<file path="src/rtl/vc32_mem_arbiter.sv">
// vc32_mem_arbiter: shares one external-memory bus controller between the CPU
// (port 0) and a secondary master (port 1).
//
// Handshake: a port requests by driving a nonzero rreq and/or wmask. It must
// hold addr/data/req steady until its done pulse. Done pulses are single-cycle,
// come from the bus controller, and are routed only to the granted port. There
// is no backpressure beyond that: the request is the valid, the done the ack.
//
// Flow: IDLE arbitrates and latches a one-hot grant. BUSY forwards the granted
// port to the slave combinationally until any done. DRAIN is one forced-quiet
// cycle, so a request left asserted is never re-forwarded.
module vc32_mem_arbiter #(
  parameter  int RV         = 32,
  parameter  int FIXED_PRIO = 0,
  parameter  int STARVE_MAX = 4,
  localparam int AW         = RV - RV / 16,
  localparam int MW         = RV / 8
) (
  input  logic          clk,
  input  logic          r_reset,
  input  logic          ena,
  input  logic [AW-1:0] m0_raddr,
  input  logic [1:0]    m0_rreq,
  input  logic [AW-1:0] m0_waddr,
  input  logic [MW-1:0] m0_wmask,
  input  logic [RV-1:0] m0_wdata,
  input  logic [AW-1:0] m1_raddr,
  input  logic [1:0]    m1_rreq,
  input  logic [AW-1:0] m1_waddr,
  input  logic [MW-1:0] m1_wmask,
  input  logic [RV-1:0] m1_wdata,
  output logic          m0_rdone,
  output logic          m0_wdone,
  output logic          m1_rdone,
  output logic          m1_wdone,
  output logic [RV-1:0] m_rdata,
  output logic [AW-1:0] s_raddr,
  output logic [1:0]    s_rreq,
  output logic [AW-1:0] s_waddr,
  output logic [MW-1:0] s_wmask,
  output logic [RV-1:0] s_wdata,
  input  logic          s_rdone,
  input  logic          s_wdone,
  input  logic [RV-1:0] s_rdata,
  output logic [1:0]    grant,
  output logic [1:0]    o_dbg_state
);

  typedef enum logic [1:0] {
    IDLE  = 2'd0,
    BUSY  = 2'd1,
    DRAIN = 2'd2
  } state_t;

  // Starvation counter must hold STARVE_MAX; keep at least one bit.
  localparam int SW = (STARVE_MAX < 1) ? 1 : $clog2(STARVE_MAX + 1);

  state_t        r_state, w_state_n;
  logic [1:0]    r_grant, w_grant_n;
  logic          r_last, w_last_n;     // index of the port granted most recently
  logic [SW-1:0] r_starve, w_starve_n;

  logic w_pend0, w_pend1, w_win1, w_busy, w_sel1, w_done;

  assign w_pend0 = (|m0_rreq) | (|m0_wmask);
  assign w_pend1 = (|m1_rreq) | (|m1_wmask);
  assign w_busy  = (r_state == BUSY);
  assign w_sel1  = r_grant[1];
  assign w_done  = s_rdone | s_wdone;

  // Winner selection: sole pender wins; ties go by policy.
  always_comb begin
    w_win1 = 1'b0;
    if (FIXED_PRIO != 0)
      w_win1 = w_pend1 & (~w_pend0 | (r_starve == SW'(STARVE_MAX)));
    else
      w_win1 = w_pend1 & (~w_pend0 | ~r_last);
  end

  // Next-state, next-grant and starvation bookkeeping.
  always_comb begin
    w_state_n  = r_state;
    w_grant_n  = r_grant;
    w_last_n   = r_last;
    w_starve_n = r_starve;
    case (r_state)
      IDLE: begin
        if (!w_pend1)
          w_starve_n = '0;
        if (w_pend0 | w_pend1) begin
          w_state_n = BUSY;
          w_grant_n = w_win1 ? 2'b10 : 2'b01;
          w_last_n  = w_win1;
          if (w_win1)
            w_starve_n = '0;
          else if (w_pend1 && (r_starve != SW'(STARVE_MAX)))
            w_starve_n = r_starve + 1'b1;
        end
      end
      BUSY: begin
        if (w_done)
          w_state_n = DRAIN;
      end
      DRAIN: begin
        w_state_n = IDLE;
        w_grant_n = 2'b00;
      end
      default: begin
        w_state_n = IDLE;
        w_grant_n = 2'b00;
      end
    endcase
  end

  // State registers; ena=0 freezes everything, reset wins in any state.
  always_ff @(posedge clk) begin
    if (r_reset) begin
      r_state  <= IDLE;
      r_grant  <= 2'b00;
      r_last   <= 1'b1;
      r_starve <= '0;
    end else if (ena) begin
      r_state  <= w_state_n;
      r_grant  <= w_grant_n;
      r_last   <= w_last_n;
      r_starve <= w_starve_n;
    end
  end

  // Slave-side mux from the granted port; requests forced quiet outside BUSY.
  always_comb begin
    s_raddr = w_sel1 ? m1_raddr : m0_raddr;
    s_waddr = w_sel1 ? m1_waddr : m0_waddr;
    s_wdata = w_sel1 ? m1_wdata : m0_wdata;
    s_rreq  = '0;
    s_wmask = '0;
    if (w_busy) begin
      s_rreq  = w_sel1 ? m1_rreq  : m0_rreq;
      s_wmask = w_sel1 ? m1_wmask : m0_wmask;
    end
  end

  // Done pulses reach only the granted port and only while BUSY.
  always_comb begin
    m0_rdone = w_busy & r_grant[0] & s_rdone;
    m0_wdone = w_busy & r_grant[0] & s_wdone;
    m1_rdone = w_busy & r_grant[1] & s_rdone;
    m1_wdone = w_busy & r_grant[1] & s_wdone;
  end

  assign m_rdata     = s_rdata;
  assign grant       = r_grant;
  assign o_dbg_state = r_state;

endmodule

</file>
<file path="config.mk">
export PLATFORM = ihp-sg13g2
export DESIGN_NAME = vc32_mem_arbiter
export DESIGN_NICKNAME = d
export VERILOG_FILES = /design/src/rtl/vc32_mem_arbiter.sv
export SDC_FILE = /design/constraint.sdc
export NUM_CORES = 1
export LEC_CHECK = 0
export ABC_AREA = 1
export BUFFER_PORTS_ARGS = -buffer_cell sg13g2_buf_2
export CAP_MARGIN = 30
export CORE_ASPECT_RATIO = 0.8
export CORE_MARGIN = 20
export CORE_UTILIZATION = 29
export DETAILED_ROUTE_END_ITERATION = 12
export GPL_TIMING_DRIVEN = 0
export PLACE_DENSITY = 0.86
export SLEW_MARGIN = 20
export SYNTH_ARGS = -nofsm -noshare
export SYNTH_HDL_FRONTEND = slang
export SYNTH_SLANG_ARGS = --single-unit
</file>
<file path="constraint.sdc">
create_clock -name clk -period 1.01 [get_ports clk]
set_input_delay 0.202 -clock clk [delete_from_list [all_inputs] [get_ports clk]]
set_output_delay 0.202 -clock clk [all_outputs]
set_load 0.1 [all_outputs]
</file>
* After elaboration in Yosys (flattened, before gate mapping)
Cells that the tools add are included.
Storage, ports and cells: register bits 5, bits of input ports 233, logic and storage cells 42, output and inout bits 138
Operators by class: reduce and logical (&&, ||, !) cells 8, equal/unequal tests 3, mux-type cells 13, bitwise operators 15
Operators by type and width (count):
- $mux 30 | 2
- $mux 32 | 1
- $mux 2 | 6
- $reduce_and 3->1 | 3
- $mux 4 | 2
- $pmux 2 s2 | 2
- $reduce_or 4->1 | 2
- $and 1x1->1 | 7
- $or 1x1->1 | 5
- $reduce_or 2->1 | 2
- $not 1->1 | 3
- $eq 2x1->1 const B | 1
- $logic_not 2->1 | 1
- $ne 2x1->1 const B | 1
- $ne 2x2->1 const B | 1

* Depth between registers and ports, before layout
Gate-level depths: netlist of the first run.
depth after elaboration 8, depth in mapped cells 8

* Worst setup path before layout of the first run
OpenSTA, ideal clock, no wires.
kind register -> output, start point reg r_grant[1], in the netlist grant[1], end point out m1_rdone, slack -956 ps, path buffers 2, stages on the path, launching flop included 5, arrival time 1764 ps, path through dfrbpq_1 buf_1 inv_2 buf_2 nor3_1
On the way: word-level cells in the longest chain between the ends 2
RTL lines:
- from (decl) | RTL line 59 | logic [1:0] r_grant, w_grant_n;
- from (signal assigned) | RTL line 124 | r_grant <= w_grant_n;
- $and 1x1->1 (2 in series) | RTL line 147 | m1_rdone = w_busy & r_grant[1] & s_rdone;
- to (decl) | RTL line 34 | output logic m1_rdone,
No other way between the ends.

* Final worst setup path of the first run
start point reg r_grant[1], in the netlist grant[1], end point out s_raddr[11]
On the way: word-level cells in the longest chain between the ends 1
RTL lines:
- $mux 30 | RTL line 132 | s_raddr = w_sel1 ? m1_raddr : m0_raddr;
- to (decl) | RTL line 37 | output logic [AW-1:0] s_raddr,
No other way between the ends.

==> run metrics, run 1 <==
CTS Sinks=5; RSZ-0062 raised after global routing=true; Yosys reg bits=5; library cells used by synthesis=18; Post-Route WL=32.8 mm; most used cell, CP=buf_16; Tapcells=0; Layout Cells excl Fill=595; synth-to-layout area growth=219%; drt drc=0; top-area cell type share of the netlist area=55.3%; pwr dens=466 nW/um^2; sequential area share after synthesis=roughly 8%; max-cap viol count=0; FF-to-FF Start=o_dbg_state[0]$_SDFFE_PP0P_; Crit. End Element=output port; Synth area leaders=mux2_1 55%, dfrbpq_1 8.1%, buf_1 7.9%; Hold Vio Cnt, Final=0; f_max=0.781 GHz; failing checks=setup timing; final setup fails=approximately 100; cell family with most CP delay=buffers and inverters; grt total ovfl=0; Root Buffer=buf_4; most frequent cells in the layout=239 x buf_2, 92 x mux2_2, 87 x buf_8; synthesized area=about 3000 sq um; Critical path buffers and inverters=6; setup_tns=-22950 ps; DRT iter0 DRCs=462; TritonCTS Buffers=3; Routability Congestion=0.761; first-pass GRT wire length=37.2 mm; Total Routing Usage GR=18.1%; CTS tree=done; hold buffers post-CTS=0; commonest non-fill, non-tap cell in the layout=buf_2; number of diodes=0; worst setup path category=flop to output port; gate count after technology mapping=between 200 and 250; startpoint class of the critical path=flop; Yosys Warn Count=1; Metal2 Wirelength=between 15 and 20 mm; share of cells above drive strength 1=84.7%; die area=between 20000 and 25000 sq um; Worst EP required=810 ps; post-route clock period utilization=127%; status=complete, but fails checks; Initial Utilization=30.5%; largest area contributor in the netlist=mux2_1; dpl ws=-835 ps; worst slew pin tran=about 230 ps; Die W=154 um; Core ar.=9890 sq um; P_leak=224 nW; Crit-path slowest cell=mux2_2; Worst EP arrival=1080 ps; DR vias=3878; Pins Over Slew Limit=0; io pins=371; drt first pass iters=4; vias in the first global route=3538; Metal4 wire length=3.78 mm; Die H=131 um; initial antenna violation count=0; count of input and output buffers=between 300 and 400; clk slew on worst S/H paths=around 40 ps; Metal3 routed WL=12.4 mm; Worst Skew=2.03 ps; Worst VDD drop=11400 uV; Max Root-Sink Buffers=2; worst skew pair latency=170 ps; Hold Crit Class=input port to flop; Nets=between 800 and 900; CP Max Fanout=8; worst setup margin=-270 ps; Inst Count DP=570; CP peak stage delay=between 200 and 250 ps; Mean Syn Cell Area=14.0 sq um; largest net degree at the start of global routing=9; Hold Path Origin=r_reset; crit path cell chain=buf_8 > buf_16 > buf_16 > buf_16 > buf_16 > mux2_2 > buf_16; Via density=6.52; Power, Total=~4.5 mW; row count=23; minimum clock period=~1300 ps; Final HPWL DP=20.1 mm; max-fanout violation count=0; antenna-violating nets left=0; DR WL/cell=55.1 um; headroom to the max-slew limit=approximately nine tenths; crit path from=grant[1]$_SDFFE_PP0P_; H-tree levels=1
-- stage by stage --
| stage | area (sq um) | hold slack (ps) | util (%) |
|---|---|---|---|
| 2_1_floorplan | 3570 | 255 | - |
| 3_3_place_gp | 6640 | 321 | 67.1 |
| 3_5_place_dp | 6730 | 318 | 68.0 |
| 4_1_cts | 9080 | 173 | 91.8 |
| 5_1_grt | 9620 | 192 | 97.2 |
| 6_report | 9620 | 186 | 97.2 |
-- sequential cells by signal, summed over array words and instances (netlist names) --
name         count
r_last           1
grant            2
o_dbg_state      2
-- final cells by class --
cell class,instances,area (sq um)
timing repair buffer,373,6070
multi-input combinational,149,2430
buffer,42,664
fill,98,272
sequential,5,252
inverter,17,120
clock buffer,3,43.5
tie,5,36.3
clock inverter,1,5.44
-- cells by family after synthesis --
| kind of cell | after synthesis | share of synthesized area (%) |
|---|---|---|
| mux | 92 | 55.3 |
| buf+inv | 61 | 18.8 |
| simple gates | 43 | 13.3 |
| compound gates | 14 | 4.21 |
| flops | 5 | 8.12 |
| other cells | 1 | 0.241 |
-- worst paths after layout --
kind / depth (start not counted) / endpoint / slack, ps
min reg2reg: 2 / o_dbg_state[1]$_SDFFE_PP0P_ / 360
max reg2reg: 5 / r_last$_SDFFE_PP1P_ / -10
min: 2 / o_dbg_state[0]$_SDFFE_PP0P_ / 190
max: 7 / s_raddr[11] / -270
-- repair_timing --
item | in CTS | in global routing
pin swaps | 7 | 3
resized for setup | 271 | 28
setup buffers | 12 | 14
endpoints found under the setup margin | 102 | 102
-- metal layers --
layer	part of all wire, %	up-vias	GRT usage (%)
Metal5	0.012	-	0
Metal4	12	2	2.71
Metal3	38	398	26.2
Metal2	51	2010	46.1
Metal1	-	1468	-
-- power breakdown --
| group | internal (mW) | total, mW | switching (mW) |
|---|---|---|---|
| combinational | 1.76 | 3.99 | 2.24 |
| clock | 0.112 | 0.194 | 0.0817 |
| sequential | 0.289 | 0.298 | 0.00986 |
-- cell usage after synthesis --
| master | instances |
|---|---|
| tiehi | 1 |
| nand2b_1 | 1 |
| nor2_2 | 10 |
| nand2_1 | 13 |
| nand2_2 | 2 |
| buf_2 | 2 |
| inv_1 | 15 |
| nor3_1 | 5 |
| buf_8 | 9 |
| buf_1 | 33 |
| mux2_1 | 92 |
| a21oi_1 | 8 |
| inv_2 | 2 |
| dfrbpq_1 | 5 |
| nor2_1 | 2 |
| o21ai_1 | 6 |
| nand3_1 | 5 |
| nor2b_2 | 5 |
-- worst register-to-register path, stage by stage (launching register included) --
cell and delay [ps]:
dfrbpq_2 200, buf_1 120, nor2_2 150, nand3_1 210, nand2_1 100, nand3_1 110
Power figures use the tool's default switching activity.
==> run 2: changes to the inputs <==
==> constraint.sdc (replaced) <==
create_clock -name clk -period 1.4 [get_ports clk]
set_input_delay 0.28 -clock clk [delete_from_list [all_inputs] [get_ports clk]]
set_output_delay 0.28 -clock clk [all_outputs]
set_load 0.1 [all_outputs]
==> run 2 against run 1 <==
  * The run now ends clean
  * Register-to-register slack better by 450 ps
  * Clock skew barely moved
  * Sequential cell count stayed put
  * Via count is 17% lower
  * Hold slack improved by 66 ps
  * Core utilization decreased by 23 points
  * Wire length shrank 24%
  * Worst setup slack improved by 310 ps
  * Sequential power shrank 28%
  * Die area unchanged
  * Final area decreased by 24%
  * Clock power fell by 38%
==> run metrics, run 2 (synthesis results as in run 1) <==
Crit-path slowest cell=dfrbpq_2; CP peak stage delay=200 ps (about the same); worst slew pin tran=252 ps (+20.5 ps); Tapcells=0 (unchanged); Worst EP required=1120 ps (+310 ps); worst hold margin=252 ps (+65.9 ps); drt drc=0 (unchanged); FILL cells=400 (+310%); share of cells above drive strength 1=69.3% (-15 points); drt first pass iters=4 (unchanged); status=finished clean; final setup fails=0 (-100%); count of input and output buffers=338 (unchanged); Root Buffer=buf_4; Core ar.=9890 sq um (unchanged); most used cell, CP=buf_8; Crit path depth=7 (unchanged); die area=20200 sq um (unchanged); FF-to-FF Start=o_dbg_state[0]$_SDFFE_PP0P_; worst skew pair latency=160 ps (about the same); io pins=371 (unchanged); fin util=74.0% (-23 points); flop-to-flop setup slack=440 ps (+450 ps); postcts setup bufs=0 (-12); largest net degree at the start of global routing=9 (unchanged); Hold Crit Depth=2 (unchanged); DR WL/cell=43.6 um (-21%); DRT iter0 DRCs=266 (-42%); RSZ-0062 raised after global routing=false; grt total ovfl=0 (unchanged); Critical path buffers and inverters=6 (unchanged); Hold Path Sink=o_dbg_state[0]$_SDFFE_PP0P_; Initial Utilization=30.5% (unchanged); H-tree levels=1 (unchanged); clk slew on worst S/H paths=30 ps (about the same); antenna-violating nets left=0 (unchanged); headroom to the max-slew limit=90.0% (-0.82 points); number of diodes=0 (unchanged); Via density=5.58 (-14%); Final HPWL DP=19.8 mm (-1.4%); worst setup margin=36.5 ps (+307 ps); Worst EP arrival=1080 ps (about the same); synth-to-layout area growth=143%; commonest non-fill, non-tap cell in the layout=buf_2; most frequent cells in the layout=269 x buf_2, 92 x mux2_1, 64 x buf_8; Die H=131 um (unchanged); post-route clock period utilization=97.4%; Die W=154 um (unchanged); Hold Crit Class=input port to flop; initial antenna violation count=0 (unchanged); Post-Route WL=25.0 mm (-24%); CTS Sinks=5 (unchanged); Worst R2R Path Depth=7 (+2); Max Root-Sink Buffers=2 (unchanged); Routability Congestion=0.750 (-1.4%); reg2reg end=grant[0]$_SDFFE_PP0P_; Nets=808 (-2.5%); Hold Path Origin=r_reset; crit path cell chain=buf_8 > buf_8 > buf_16 > buf_8 > buf_8 > mux2_1 > buf_4; Power, Total=2.58 mW (-42%); DR vias=3205 (-17%); Hold Vio Cnt, Final=0 (unchanged); CTS tree=done; minimum clock period=roughly 1400 ps; TritonCTS Buffers=3 (unchanged); Worst Skew=2.41 ps (+0.378 ps); dpl ws=-328 ps (+507 ps); Total Routing Usage GR=15.0% (-3.1 points); max-cap viol count=0 (unchanged); Crit. End Element=output port; Worst VDD drop=4370 uV (-62%); max-fanout violation count=0 (unchanged); first-pass GRT wire length=31.4 mm (-16%); pwr dens=352 nW/um^2 (-24%); startpoint class of the critical path=flop; cell family with most CP delay=buffers and inverters; hold buffers post-CTS=0 (unchanged); f_max=0.733 GHz; P_leak=265 nW (+18%); worst setup path category=flop to output port; row count=23 (unchanged); vias in the first global route=2992 (-15%); CP Max Fanout=8 (unchanged); Pins Over Slew Limit=0 (unchanged)
==> run 2: power by group <==
group / internal [mW] / switching, mW / total, mW
clock network: 0.0801 / 0.0398 / 0.120
logic: 0.788 / 1.45 / 2.24
registers: 0.209 / 0.00711 / 0.216
total: 1.08 / 1.50 / 2.58
==> run 2: per-stage QoR <==
stage,setup TNS [ps],instance area (sq um),instances
floorplan,-35.1,3140,220
global placement,0,6210,558
detailed placement,-19330,6290,570
CTS,0,7130,574
global route,0,7320,574
finish,0,7320,574
==> run 2: layout make-up <==
class,instances,area [sq um],share of cell area [%]
inverter,17,98.0,1.34
clock inverter,1,5.44,0.0743
sequential,5,252,3.44
tie,5,36.3,0.496
clock buffer,3,43.5,0.595
buffer,44,492,6.71
multi-input combinational,149,2260,30.9
timing repair buffer,350,4140,56.5
==> run 2: worst max path at each step <==
stage                                startpoint          end
floorplan           o_dbg_state[0]$_SDFFE_PP0P_     m0_rdone
global placement          grant[1]$_SDFFE_PP0P_    s_rreq[0]
detailed placement        grant[1]$_SDFFE_PP0P_   s_raddr[9]
CTS                       grant[1]$_SDFFE_PP0P_  s_waddr[13]
global route              grant[1]$_SDFFE_PP0P_  s_waddr[11]
finish                    grant[1]$_SDFFE_PP0P_   s_waddr[0]
==> run 2: repair_timing <==
| item | CTS | global route |
|---|---|---|
| setup endpoints to repair | 94 | 46 |
| hold endpoints to repair | 0 | 0 |
| gates cloned | 0 | 0 |
| gates resized for setup | 126 | 22 |
==> run 2: metal layers <==
| layer | track usage (%) | wire length (um) |
|---|---|---|
| Metal3 | 21.8 | 10400 |
| Metal2 | 38.7 | 12600 |
| Metal4 | 1.65 | 1990 |
| Metal5 | 0 | 0 |
==> run 3: changes to the inputs <==
--- a/config.mk
+++ b/config.mk
@@ -8,7 +8,6 @@
 export ABC_AREA = 1
 export BUFFER_PORTS_ARGS = -buffer_cell sg13g2_buf_2
 export CAP_MARGIN = 30
-export CORE_ASPECT_RATIO = 0.8
 export CORE_MARGIN = 20
 export CORE_UTILIZATION = 29
 export DETAILED_ROUTE_END_ITERATION = 12
==> run 3 against run 2 <==
  * Fmax decreased by 0.37%
  * Register-to-register slack gained 40 ps
  * Count of clock-buffer cells in the layout unchanged
  * Global-route usage about the same
  * Sequential power barely moved
  * Critical path depth stayed put
  * Non-clock buffer count grew 1
  * Clock skew is 2.4 ps higher
  * Combinational power is essentially flat
  * Hold slack better by 1.8 ps
  * Worst setup slack got worse by 5.1 ps
  * Sequential share of layout area up 0.064 points
  * Critical endpoint is now s_waddr[26]
  * Largest cell class unchanged
==> run metrics, run 3 (synthesis results as in run 1) <==
startpoint class of the critical path=flop; Metal4 wire length=2.05 mm (+3.2%); cell area after layout=7190 sq um (-1.8%); synth-to-layout area growth=138%; antenna-violating nets left=0 (unchanged); Max Root-Sink Buffers=2 (unchanged); share of cells above drive strength 1=69.2% (-0.12 points); placed cell areas=6290 sq um (unchanged); Core ar.=10000 sq um (+1.1%); Tapcells=0 (unchanged); DR vias=3260 (+1.7%); Routability Congestion=0.652 (-13%); Crit. End Element=output port; Root Buffer=buf_4; dpl ws=-320 ps (+8.01 ps); H-tree levels=1 (unchanged); die area=20200 sq um (-0.25%); Metal3 routed WL=10.3 mm (-1.0%); max-fanout violation count=0 (unchanged); Worst EP required=1120 ps (about the same); minimum clock period=1370 ps (+5.11 ps); grt total ovfl=0 (unchanged); Worst EP arrival=1090 ps (about the same); Total Routing Usage GR=15.0% (+0.017 points); Post-Route WL=25.3 mm (+1.1%); largest net degree at the start of global routing=9 (unchanged); io pins=371 (unchanged); clk slew on worst S/H paths=30 ps (about the same); pwr dens=354 nW/um^2 (+0.42%); drt first pass iters=4 (unchanged); Metal2 Wirelength=13.0 mm (+2.5%); Worst Skew=4.83 ps (+2.41 ps); initial antenna violation count=0 (unchanged); max-cap viol count=0 (unchanged); worst skew pair latency=160 ps (about the same); Power, Total=2.54 mW (-1.4%); Initial Utilization=30.2% (-0.34 points); hold buffers post-CTS=0 (unchanged); vias in the first global route=3074 (+2.7%); headroom to the max-slew limit=90.7% (+0.71 points); flop-to-flop setup slack=480 ps (+40 ps); TritonCTS Buffers=3 (unchanged); P_leak=272 nW (+2.5%); Via density=5.67 (+1.5%); DRT iter0 DRCs=303 (+14%); final setup fails=0 (unchanged); Nets=809 (+0.12%); worst slew pin tran=234 ps (-17.8 ps); CP Max Fanout=8 (unchanged); drt drc=0 (unchanged); most frequent cells in the layout=265 x buf_2, 92 x mux2_1, 52 x buf_4; commonest non-fill, non-tap cell in the layout=buf_2; Pins Over Slew Limit=0 (unchanged); worst setup path category=flop to output port; f_max=0.731 GHz (-0.37%); Hold Crit Class=input port to flop; Hold Vio Cnt, Final=0 (unchanged); Die H=142 um (+8.2%); Final HPWL DP=20.0 mm (+1.4%); status=finished clean; row count=26 (+13%); fin util=71.9% (-2.2 points); DR WL/cell=44.0 um (+0.92%); first-pass GRT wire length=31.0 mm (-1.4%); worst hold margin=254 ps (+1.79 ps); count of input and output buffers=338 (unchanged); CTS tree=done; worst setup margin=31.4 ps (-5.11 ps); Worst VDD drop=5440 uV (+25%); post-route clock period utilization=97.8% (+0.37 points); number of diodes=0 (unchanged); Die W=142 um (-7.8%); CTS Sinks=5 (unchanged)
-- run 3: metrics by stage --
stage / std cells / TNS (ps)
floorplan: 220 / -35.1
global route: 575 / -9.28
CTS: 574 / 0
finish: 575 / 0
global placement: 558 / 0
detailed placement: 570 / -19330
-- run 3: per-layer routing --
metal	up-vias	track usage [%]	share of wire, %
Metal3	244	21.3	41
Metal1	1429	-	-
Metal4	4	2.84	8.1
Metal5	-	0	0.020
Metal2	1583	38.3	51
-- run 3: final cells by class --
type | instances | area (sq um)
Buffer | 44 | 492
Inverter | 17 | 98.0
Multi-Input combinational cell | 149 | 2260
Timing Repair Buffer | 351 | 4000
Tie cell | 5 | 36.3
Clock inverter | 1 | 5.44
Fill cell | 433 | 2810
Clock buffer | 3 | 43.5
Sequential cell | 5 | 252
-- run 3: critical path, cell delays in order (launching register included) --
cell	delay (ps)
dfrbpq_2	190
buf_8	80
buf_8	80
buf_16	80
buf_8	80
buf_8	90
mux2_1	150
buf_4	180
-- run 3: final timing paths --
| check | endpoint | cells after the start | startpoint |
|---|---|---|---|
| setup / recovery | s_waddr[26] | 7 | grant[1]$_SDFFE_PP0P_ |
| setup reg to reg | grant[0]$_SDFFE_PP0P_ | 7 | o_dbg_state[0]$_SDFFE_PP0P_ |
| hold reg to reg | o_dbg_state[0]$_SDFFE_PP0P_ | 2 | o_dbg_state[0]$_SDFFE_PP0P_ |
| hold / removal | o_dbg_state[0]$_SDFFE_PP0P_ | 2 | r_reset |
-- run 3: what timing repair did --
item	in CTS	in global routing
setup buffers	0	1
pin swaps	0	0
endpoints found under the setup margin	94	64
resized for setup	114	20
endpoints found under the hold margin	0	0
-- run 3: power breakdown --
part	internal, mW	switching, mW	total (mW)
sequential	0.209	0.00648	0.215
combinational	0.754	1.45	2.21
clock	0.0801	0.0396	0.120
